`config.mk`:
```
export PLATFORM = asap7
export DESIGN_NAME = zeroriscy_dma_copier
export DESIGN_NICKNAME = d
export VERILOG_FILES = /design/src/rtl/zeroriscy_dma_pkg.sv /design/src/rtl/zeroriscy_mem_req_port.sv /design/src/rtl/zeroriscy_dma_copier.sv
export SDC_FILE = /design/constraint.sdc
export NUM_CORES = 1
export LEC_CHECK = 0
export ABC_AREA = 1
export BUFFER_PORTS_ARGS = -buffer_cell BUFx4_ASAP7_75t_R
export CAP_MARGIN = 30
export CORE_ASPECT_RATIO = 0.5
export CORE_MARGIN = 1
export CORE_UTILIZATION = 60
export CORNER = WC
export DETAILED_ROUTE_END_ITERATION = 6
export PLACE_DENSITY = 0.92
export SYNTH_ARGS = -nofsm -noshare
export SYNTH_HDL_FRONTEND = slang
export SYNTH_SLANG_ARGS = --single-unit
```
`constraint.sdc`:
```
# times in ps, capacitances in fF
create_clock -name clk -period 1070 [get_ports clk]
set_input_delay 214 -clock clk [delete_from_list [all_inputs] [get_ports clk]]
set_output_delay 214 -clock clk [all_outputs]
set_load 1 [all_outputs]
```
`src/rtl/zeroriscy_dma_pkg.sv`:
```
// Shared types and constants for the zeroriscy DMA copier and its memory request port.
package zeroriscy_dma_pkg;

  typedef enum logic [2:0] {
    IDLE    = 3'd0,
    RD_REQ  = 3'd1,
    RD_WAIT = 3'd2,
    WR_REQ  = 3'd3,
    WR_WAIT = 3'd4,
    DONE    = 3'd5
  } dma_state_e;

  localparam logic [3:0]  BE_FULL         = 4'hF;
  localparam logic [31:0] ADDR_ALIGN_MASK = 32'hFFFF_FFFC;

  function automatic logic [31:0] align_word(input logic [31:0] addr);
    return addr & ADDR_ALIGN_MASK;
  endfunction

endpackage

```
`src/rtl/zeroriscy_mem_req_port.sv`:
```
// Single-outstanding initiator port: holds req/we/addr/wdata until gnt, then
// waits for the one matching rvalid.
module zeroriscy_mem_req_port
  import zeroriscy_dma_pkg::*;
(
  input  logic        clk,
  input  logic        rst,
  input  logic        start,
  input  logic        start_we,
  input  logic [31:0] start_addr,
  input  logic [31:0] start_wdata,
  input  logic        data_gnt,
  input  logic        data_rvalid,
  input  logic        data_err,
  input  logic [31:0] data_rdata,
  output logic        data_req,
  output logic        data_we,
  output logic [3:0]  data_be,
  output logic [31:0] data_addr,
  output logic [31:0] data_wdata,
  output logic        resp_valid,
  output logic        resp_err,
  output logic [31:0] resp_rdata
);

  logic        req_r;
  logic        we_r;
  logic        pend_r;
  logic [31:0] addr_r;
  logic [31:0] wdata_r;

  // Request fields are loaded on start and frozen until the grant.
  always_ff @(posedge clk) begin
    if (rst) begin
      req_r   <= 1'b0;
      we_r    <= 1'b0;
      pend_r  <= 1'b0;
      addr_r  <= 32'h0;
      wdata_r <= 32'h0;
    end else begin
      if (start) begin
        req_r   <= 1'b1;
        we_r    <= start_we;
        addr_r  <= align_word(start_addr);
        wdata_r <= start_wdata;
      end else if (req_r && data_gnt) begin
        req_r <= 1'b0;
      end
      if (req_r && data_gnt) begin
        pend_r <= 1'b1;
      end else if (pend_r && data_rvalid) begin
        pend_r <= 1'b0;
      end
    end
  end

  assign data_req   = req_r;
  assign data_we    = we_r;
  assign data_be    = BE_FULL;
  assign data_addr  = addr_r;
  assign data_wdata = wdata_r;

  // Stray rvalids (none outstanding, e.g. straight after reset) are dropped here.
  assign resp_valid = pend_r & data_rvalid;
  assign resp_err   = pend_r & data_rvalid & data_err;
  assign resp_rdata = data_rdata;

endmodule

```
`src/rtl/zeroriscy_dma_copier.sv`:
```
// Word-by-word memory copier on the zeroriscy data port (read, then write).
// Optional ZERORISCY_DMA_FILL_EN adds a pattern-fill mode (cmd_fill/cmd_pattern).
module zeroriscy_dma_copier
  import zeroriscy_dma_pkg::*;
#(
  parameter int unsigned LEN_W    = 16,
  parameter int unsigned ADDR_INC = 4
) (
  input  logic             clk,
  input  logic             rst,
  input  logic             cmd_valid,
  output logic             cmd_ready,
  input  logic [31:0]      cmd_src,
  input  logic [31:0]      cmd_dst,
  input  logic [LEN_W-1:0] cmd_len,
`ifdef ZERORISCY_DMA_FILL_EN
  input  logic             cmd_fill,
  input  logic [31:0]      cmd_pattern,
`endif
  output logic             busy,
  output logic             done,
  output logic             err,
  output logic             data_req,
  output logic             data_we,
  output logic [3:0]       data_be,
  output logic [31:0]      data_addr,
  output logic [31:0]      data_wdata,
  input  logic [31:0]      data_rdata,
  input  logic             data_gnt,
  input  logic             data_rvalid,
  input  logic             data_err
);

  localparam logic [LEN_W-1:0] LEN_ZERO  = {LEN_W{1'b0}};
  localparam logic [LEN_W-1:0] LEN_ONE   = {{(LEN_W-1){1'b0}}, 1'b1};
  localparam logic [31:0]      ADDR_STEP = 32'(ADDR_INC);

  dma_state_e       state_r, state_d;
  logic [31:0]      src_r, src_d, dst_r, dst_d, wdata_r, wdata_d;
  logic [LEN_W-1:0] rem_r, rem_d;
  logic             fill_r, fill_d, err_r, err_d;
  logic             busy_r, busy_d, done_r, done_d, ready_r, ready_d;
  logic             accept_s, rd_start_s, wr_start_s;
  logic             resp_valid_s, resp_err_s, resp_ok_s;
  logic [31:0]      resp_rdata_s;
  logic             cmd_fill_s;
  logic [31:0]      cmd_pattern_s;

`ifdef ZERORISCY_DMA_FILL_EN
  assign cmd_fill_s    = cmd_fill;
  assign cmd_pattern_s = cmd_pattern;
`else
  assign cmd_fill_s    = 1'b0;
  assign cmd_pattern_s = 32'h0;
`endif

  assign accept_s  = cmd_valid && (state_r == IDLE);
  assign resp_ok_s = resp_valid_s && !resp_err_s;

  // State, datapath and registered status outputs.
  always_ff @(posedge clk) begin
    if (rst) begin
      state_r <= IDLE;
      src_r   <= 32'h0;
      dst_r   <= 32'h0;
      wdata_r <= 32'h0;
      rem_r   <= LEN_ZERO;
      fill_r  <= 1'b0;
      err_r   <= 1'b0;
      busy_r  <= 1'b0;
      done_r  <= 1'b0;
      ready_r <= 1'b1;
    end else begin
      state_r <= state_d;
      src_r   <= src_d;
      dst_r   <= dst_d;
      wdata_r <= wdata_d;
      rem_r   <= rem_d;
      fill_r  <= fill_d;
      err_r   <= err_d;
      busy_r  <= busy_d;
      done_r  <= done_d;
      ready_r <= ready_d;
    end
  end

  // Next-state decode.
  always_comb begin
    state_d = state_r;
    case (state_r)
      IDLE: begin
        if (!accept_s)                state_d = IDLE;
        else if (cmd_len == LEN_ZERO) state_d = DONE;
        else if (cmd_fill_s)          state_d = WR_REQ;
        else                          state_d = RD_REQ;
      end
      RD_REQ: begin
        if (data_gnt) state_d = RD_WAIT;
        else          state_d = RD_REQ;
      end
      RD_WAIT: begin
        if (resp_err_s)     state_d = DONE;
        else if (resp_ok_s) state_d = WR_REQ;
        else                state_d = RD_WAIT;
      end
      WR_REQ: begin
        if (data_gnt) state_d = WR_WAIT;
        else          state_d = WR_REQ;
      end
      WR_WAIT: begin
        if (resp_err_s)              state_d = DONE;
        else if (!resp_ok_s)         state_d = WR_WAIT;
        else if (rem_r == LEN_ONE)   state_d = DONE;
        else if (fill_r)             state_d = WR_REQ;
        else                         state_d = RD_REQ;
      end
      DONE:    state_d = IDLE;
      default: state_d = IDLE;
    endcase
  end

  // Datapath updates, request launches and next status outputs.
  always_comb begin
    src_d   = src_r;
    dst_d   = dst_r;
    wdata_d = wdata_r;
    rem_d   = rem_r;
    fill_d  = fill_r;
    err_d   = err_r;
    if (accept_s) begin
      src_d   = align_word(cmd_src);
      dst_d   = align_word(cmd_dst);
      rem_d   = cmd_len;
      fill_d  = cmd_fill_s;
      err_d   = 1'b0;
      wdata_d = cmd_fill_s ? cmd_pattern_s : wdata_r;
    end else if (resp_err_s && (state_r == RD_WAIT || state_r == WR_WAIT)) begin
      err_d = 1'b1;
    end else if (resp_ok_s && state_r == RD_WAIT) begin
      wdata_d = resp_rdata_s;
    end else if (resp_ok_s && state_r == WR_WAIT) begin
      src_d = src_r + ADDR_STEP;
      dst_d = dst_r + ADDR_STEP;
      rem_d = rem_r - LEN_ONE;
    end else begin
      err_d = err_r;
    end
    rd_start_s = (state_d == RD_REQ) && (state_r != RD_REQ);
    wr_start_s = (state_d == WR_REQ) && (state_r != WR_REQ);
    busy_d     = (state_d != IDLE);
    done_d     = (state_d == DONE);
    ready_d    = (state_d == IDLE);
  end

  zeroriscy_mem_req_port u_port (
    .clk         (clk),
    .rst         (rst),
    .start       (rd_start_s | wr_start_s),
    .start_we    (wr_start_s),
    .start_addr  (wr_start_s ? dst_d : src_d),
    .start_wdata (wdata_d),
    .data_gnt    (data_gnt),
    .data_rvalid (data_rvalid),
    .data_err    (data_err),
    .data_rdata  (data_rdata),
    .data_req    (data_req),
    .data_we     (data_we),
    .data_be     (data_be),
    .data_addr   (data_addr),
    .data_wdata  (data_wdata),
    .resp_valid  (resp_valid_s),
    .resp_err    (resp_err_s),
    .resp_rdata  (resp_rdata_s)
  );

  assign cmd_ready = ready_r;
  assign busy      = busy_r;
  assign done      = done_r;
  assign err       = err_r;

endmodule
```
==> results of run 1 <==
Yosys cell counts (all sizes together) (3+ instances only):
library cell / n / share of area [%]
XNOR2: 8 / 0.82
OA21: 76 / 4.9
AND2: 66 / 3.7
AOI22: 4 / 0.37
INV: 158 / 4.5
OR4: 3 / 0.20
XOR2: 29 / 3.0
AND4: 8 / 0.52
NOR2: 257 / 14
OR3: 27 / 1.5
NAND2: 85 / 4.9
NAND3: 13 / 1.3
AND3: 53 / 3.0
AO21: 93 / 5.2
BUF: 75 / 4.0
NOR3: 10 / 1.0
AO32: 4 / 0.30
DFFHQN: 180 / 33
AO22: 7 / 0.59
OAI21: 71 / 5.3
AOI21: 88 / 6.6
per-stage QoR:
step / utilization, % / instance area, um2 / instances / total power, W
finish: 70.2 / 181 / 1561 / 0.000473
global route: 70.2 / 181 / 1561 / 0.000484
CTS: 70.2 / 181 / 1561 / 0.000473
detailed placement: 66.9 / 173 / 1529 / 0.000287
global placement: 66.9 / 173 / 1529 / 0.000286
floorplan: - / 157 / 1327 / 0.000262
worst max-delay path: cells and delay by family:
family	cells	cell delay (ps)
AND/OR/NAND/NOR	4	290
buffers and inverters	3	234
AO/OA/AOI/OAI	3	90
flip-flops by register name, indices dropped and copies added (netlist names), 3 cells and up:
| name | cells |
|---|---|
| dst_r | 30 |
| wdata_r | 32 |
| u_port.data_addr | 30 |
| state_r | 3 |
| u_port.data_wdata | 32 |
| rem_r | 16 |
| src_r | 30 |
final cells by class:
class / instances / share of cell area, %
clock buffers: 24 / 4.01
multi-input cells: 908 / 50.1
inverters: 158 / 3.89
well taps: 84 / 1.35
flip-flops and latches: 180 / 28.9
repair buffers: 193 / 10.8
clock inverters: 8 / 0.707
tie cells: 6 / 0.145
logic make-up after synthesis:
logic type      after synthesis  share of synthesized area, %
compound gates              345                          23.4
xor+xnor                     37                          3.79
simple gates                526                          30.8
flops                       180                          33.5
other cells                   2                        0.0558
buf+inv                     233                          8.43
where the power goes:
group	internal (W)	total (W)	leakage, nW	switching (W)
Combinational	0.0000484	0.0000996	1640	0.0000496
Clock	0.000119	0.000189	174	0.0000696
Sequential	0.000174	0.000184	486	0.00000925
Total	0.000342	0.000473	2300	0.000128
worst min-delay path by stage:
stage / slack (ps) / from / to / depth (start not counted)
2_1_floorplan: 93 / wdata_r[0] / wdata_r[0] / 2
3_3_place_gp: 95 / wdata_r[16] / wdata_r[16] / 2
3_5_place_dp: 95 / wdata_r[18] / wdata_r[18] / 2
4_1_cts: 96 / wdata_r[22] / wdata_r[22] / 2
5_1_grt: 100 / wdata_r[4] / wdata_r[4] / 2
6_report: 96 / wdata_r[18] / wdata_r[18] / 2
routing by layer:
layer	up-vias	track usage, %	part of all wire, %
M7	-	0	0
M6	0	0	0
M5	0	3.73	4.5
M4	183	4.19	12
M3	812	24.5	49
M2	6148	27.0	35
M1	4519	-	-
==> run metrics, run 1 <==
status=finished, final reports clean; Worst Setup SP=cmd_valid; Slowest cell on crit path=NOR3x1; CP Capture Type=flip-flop; critical path class=primary input to flip-flop; M3 WL=1630 um; GP Congestion=~0.57; routed length per instance=2.14 um; worst r2r src=state_r[0]; register bit total from synthesis=180; chip width=24.9 um; CP Launch Type=primary input; largest net degree at the start of global routing=65; crit path cell chain=BUFx4 -> NAND2x1 -> OR3x1 -> INVx4 -> NAND2x1 -> OAI21x1 -> NOR3x1 -> BUFx3 -> OAI21x1 -> AOI21x1; crit-path max FO=23; share of cells above drive strength 1=28.4%; fillers=approximately 1,200; Iter 0 DRT Violations=272; Hold WC Path Type=flip-flop to flip-flop; Leak=2300 nW; M4 wire length=386 um; Max VDD drop=2020 uV; total track usage=12.2%; Post-synth ARST share=0%; sequential standard cell area=52.5 um2; synthesized instance count=1,323; Detailed Route WL=3340 um; Worst slew margin=8.21%; R2R setup slack=311 ps; hold_buf cts=0; Die Y=13.4 um; CTS Root Cell=BUFx8; area of the multi-input gates=90.9 um2; DRC Markers=0; Synth cell types=35; Die ar.=334 um2; Worst Reg-to-Reg Cells=9; Initial Utilization=60.6%; MaxCap Viol Count=0; first-pass GRT wire length=5220 um; Most used DFF post-synth=DFFHQNx1; antenna cells=0; Syn. warnings=1; WL M2=around 1200 um; Antenna Nets Post-Route=0; setup violators final=0; Clock Pin Slew Worst Setup and Hold Paths=21 ps; FP Rows=42; CTS tree=done; Num CTS Buffers=17; Tightest Pin Transition=294 ps; Critical Path End=u_port.data_addr[21]; worst endpoint required time=1153 ps; CP peak stage delay=118 ps; Pwr per Cell Area=2610 mW/mm2; post-synthesis sequential area ratio=between 30% and 40%; via count of the routed design=11,700; Mapped Area=between 150 and 200 um2; Setup Fix Bufs, Post-CTS=0; port bufs=roughly 180; core region area=between 200 and 300 um2; Worst EP arrival=between 800 and 900 ps; Hold Violations, Final=0; most frequent cells in the layout=253 x NOR2x1, 181 x BUFx4, 180 x DFFHQNx1, 152 x INVx1, 93 x AO21x1; WHS=~96 ps; dpl hpwl=2490 um; Final #Nets=1,582; dpl ws=208 ps; R2R Path End=u_port.data_addr[21]; fin crit share=71.9%; grt ovf=0; Max Freq=between 1000 and 1500 MHz; worst-skew pair later-pin latency=124 ps; Avg Vias per Cell=7.47; Max Root-Sink Buffers=2; # clock sinks=180; skew final=17.9 ps; Post-Synthesis Mean Instance Area=~0.12 um2; first drt pass iteration count=4; io pins=192; Tmin final=770 ps; commonest non-fill, non-tap cell in the layout=NOR2x1; vias in the first global route=around 11,000; H-Tree Depth=4; final setup margin=300 ps; TNS Setup=0 ps; Area Growth Syn to Fin=15.7%; Final Max Tran Viols=0; RSZ-0062 raised after global routing=no; post-CTS sizing=0
No activity file was read; power rests on OpenSTA's default activity.
==> inputs of run 2 (changes only) <==
Settings changed: ABC_AREA 1 to 0, CORE_UTILIZATION 60 to 52, PLACE_DENSITY 0.92 to 0.86.
Clock period 1070 ps to 645 ps, I/O delays scaled along.
==> run metrics, run 2 <==
status=finished, final reports clean; Hold Violations, Final=0 (unchanged); Final Max Tran Viols=0 (unchanged); Layout Cells excl Fill=1,322 (-15%); Worst Reg-to-Reg Cells=7 (-2); RSZ-0062 raised after global routing=no; dpl hpwl=2320 um (-7.0%); Leak=2190 nW (-4.4%); Worst slew margin=15.2% (+7.0 points); Die Y=13.6 um (+1.4%); DRC Markers=0 (unchanged); R2R Path End=u_port.data_wdata[4]; top cells by count, synth=180 x DFFHQNx1, 121 x BUFx2, 113 x INVx1, 75 x AO21x1, 67 x AND4x1; Most used DFF post-synth=DFFHQNx1; xor and xnor area share after synthesis=4.12% (+0.34 points); core region area=263 um2 (+1.7%); Max Root-Sink Buffers=2 (unchanged); largest family of logic cells by synthesized area=simple AND/OR/NAND/NOR gates; critical path class=flip-flop to flip-flop; port bufs=181 (unchanged); worst r2r src=state_r[0]; Worst EP arrival=688 ps (-164 ps); Die ar.=344 um2 (+3.0%); largest net degree at the start of global routing=108 (+66%); grt ovf=0 (unchanged); skew final=10.9 ps (-6.97 ps); share of the synthesized area in the top cell type=37.4% (+3.9 points); io pins=192 (unchanged); CP Launch Type=flip-flop; Num CTS Buffers=17 (unchanged); Tightest Pin Transition=271 ps (-22.3 ps); adder-cell share of the synthesized area=0% (unchanged); crit path cell chain=AND2x2 -> AND5x1 -> AO32x1 -> OR4x1 -> BUFx3 -> AND4x1 -> AO21x1; Tmin final=598 ps; WHS=61.0 ps (-34.8 ps); Avg Vias per Cell=8.40 (+12%); Post-DP Area=154 um2 (-11%); post-synthesis sequential area ratio=37.4% (+3.9 points); Iter 0 DRT Violations=326 (+20%); largest area contributor in the netlist=DFFHQNx1; Post-Synthesis Mean Instance Area=0.125 um2 (+5.3%); Setup Fix Bufs, Post-CTS=0 (unchanged); Critical Path End=u_port.data_wdata[4]; crit-path max FO=35 (+52%); TNS Setup=0 ps (unchanged); Mapped Area=140 um2 (-10%); Initial Utilization=53.5% (-7.2 points); Final #Nets=1,343 (-15%); routed length per instance=2.46 um (+15%); CP Capture Type=flip-flop; chip width=25.2 um (+1.5%); Area Growth Syn to Fin=16.2%; Pwr per Cell Area=4470 mW/mm2 (+71%); CTS tree=done; WP buf/inv=1 (-2); hold_buf cts=0 (unchanged); total power=0.000729 W (+54%); Area contributors post-synth=DFFHQNx1 37%, BUFx2 6.3%, AND4x1 4.9%; Synth cell types=37 (+5.7%); setup violators final=0 (unchanged); most frequent cell after synthesis=DFFHQNx1; fillers=1,248 (+5.8%); Post-synth ARST share=0% (unchanged); GP Congestion=0.579 (+1.4%); register bit total from synthesis=180 (unchanged); Max Freq=1670 MHz; worst endpoint required time=736 ps (-417 ps); share of cells above drive strength 1=37.0% (+8.6 points); vias in the first global route=10,300 (-6.1%); MaxCap Viol Count=0 (unchanged); antenna cells=0 (unchanged); synthesized instance count=1,126 (-15%); # clock sinks=180 (unchanged); Worst Setup SP=state_r[0]; worst-skew pair later-pin latency=116 ps (-7 ps); via count of the routed design=11,100 (-4.7%); Syn. warnings=1 (unchanged); Compound-Gate Fraction of Synth Area=21.2% (-2.2 points); commonest non-fill, non-tap cell in the layout=BUFx4; CP peak stage delay=125 ps (+7 ps); first-pass GRT wire length=5040 um (-3.3%); H-Tree Depth=4 (unchanged); CTS Root Cell=BUFx8; Clock Pin Slew Worst Setup and Hold Paths=21 ps (about the same); Detailed Route WL=3250 um (-2.6%); Placed Cells=1,290 (-16%); Max VDD drop=2860 uV (+41%); R2R setup slack=47 ps (-264 ps); Slowest cell on crit path=DFFHQNx1; FP Rows=42 (unchanged); CP top delay family=simple AND/OR/NAND/NOR gates; Crit. path cell count=7 (-3); most frequent cells in the layout=181 x BUFx4, 180 x DFFHQNx1, 112 x INVx1, 75 x AO21x1, 67 x AND4x1; fin crit share=92.7%; Antenna Nets Post-Route=0 (unchanged); final instance area=163 um2 (-10%); first drt pass iteration count=6 (+2); total track usage=11.4% (-0.81 points); simple-gate share of the synthesized area=26.5% (-4.4 points); post-CTS sizing=0 (unchanged); Hold WC Path Type=primary input to flip-flop
[run 2: changes by cell type after synthesis, sizes merged, moves of 21 or more]
| cell | delta |
|---|---|
| INV | -44 |
| AND4 | +59 |
| OAI21 | -53 |
| OR4 | +39 |
| NAND2 | -21 |
| NOR2 | -210 |
| OA211 | +47 |
| BUF | +58 |
| OR3 | +22 |
| OA21 | -23 |
| AND3 | -21 |
| AOI21 | -75 |
[run 2: power by group]
group / switching, W / internal, W / leakage, nW
logic: 0.0000591 / 0.0000647 / 1550
clock network: 0.000119 / 0.000188 / 168
registers: 0.0000137 / 0.000283 / 473
[run 2: per-stage QoR]
stage          setup WS (ps)  util (%)
2_1_floorplan           75.3         -
3_3_place_gp            49.7      58.6
3_5_place_dp            45.5      58.6
4_1_cts                 55.2      62.1
5_1_grt                 30.6      62.1
6_report                47.2      62.1
[run 2: how the worst min path moves through the flow]
| stage | start | to | slack, ps | cells past startpoint |
|---|---|---|---|---|
| final | cmd_len[6] | rem_r[6] | 61 | 3 |
| after floorplan | u_port.data_addr[22] | u_port.data_addr[22] | 98 | 2 |
| after global placement | u_port.data_addr[22] | u_port.data_addr[22] | 101 | 2 |
| after global routing | cmd_len[6] | rem_r[6] | 56 | 3 |
| after detailed placement | u_port.data_addr[22] | u_port.data_addr[22] | 102 | 2 |
| after CTS | cmd_len[6] | rem_r[6] | 58 | 3 |
[run 2: cell families after synthesis]
| group | count (synthesis) |
|---|---|
| and+or+nand+nor | 396 |
| AOI/OAI and AO/OA | 265 |
| buffers and inverters | 247 |
| DFF | 180 |
| xor gates and xnor gates | 36 |
| other | 2 |
[run 2: cell type report]
type / count / area (um2) / area share [%]
Tap cell: 84 / 2.45 / 1.50
Inverter: 114 / 5.06 / 3.10
Sequential cell: 180 / 52.5 / 32.2
Clock buffer: 22 / 6.81 / 4.17
Timing Repair Buffer: 209 / 21.0 / 12.9
Clock inverter: 10 / 2.41 / 1.47
Multi-Input combinational cell: 697 / 72.7 / 44.6
Tie cell: 6 / 0.262 / 0.161
[run 2: metal layers]
layer	up-vias	wire [um]	track usage, %
M1	4122	-	-
M2	5902	1120	24.7
M3	905	1590	23.3
M4	176	378	3.07
M5	2	165	4.29
M6	2	0	0
M7	-	4	0.137
[run 2: tightest hold or removal path: stages]
cell and delay [ps]:
BUFx4 35, AOI21x1 18, AOI21x1 13
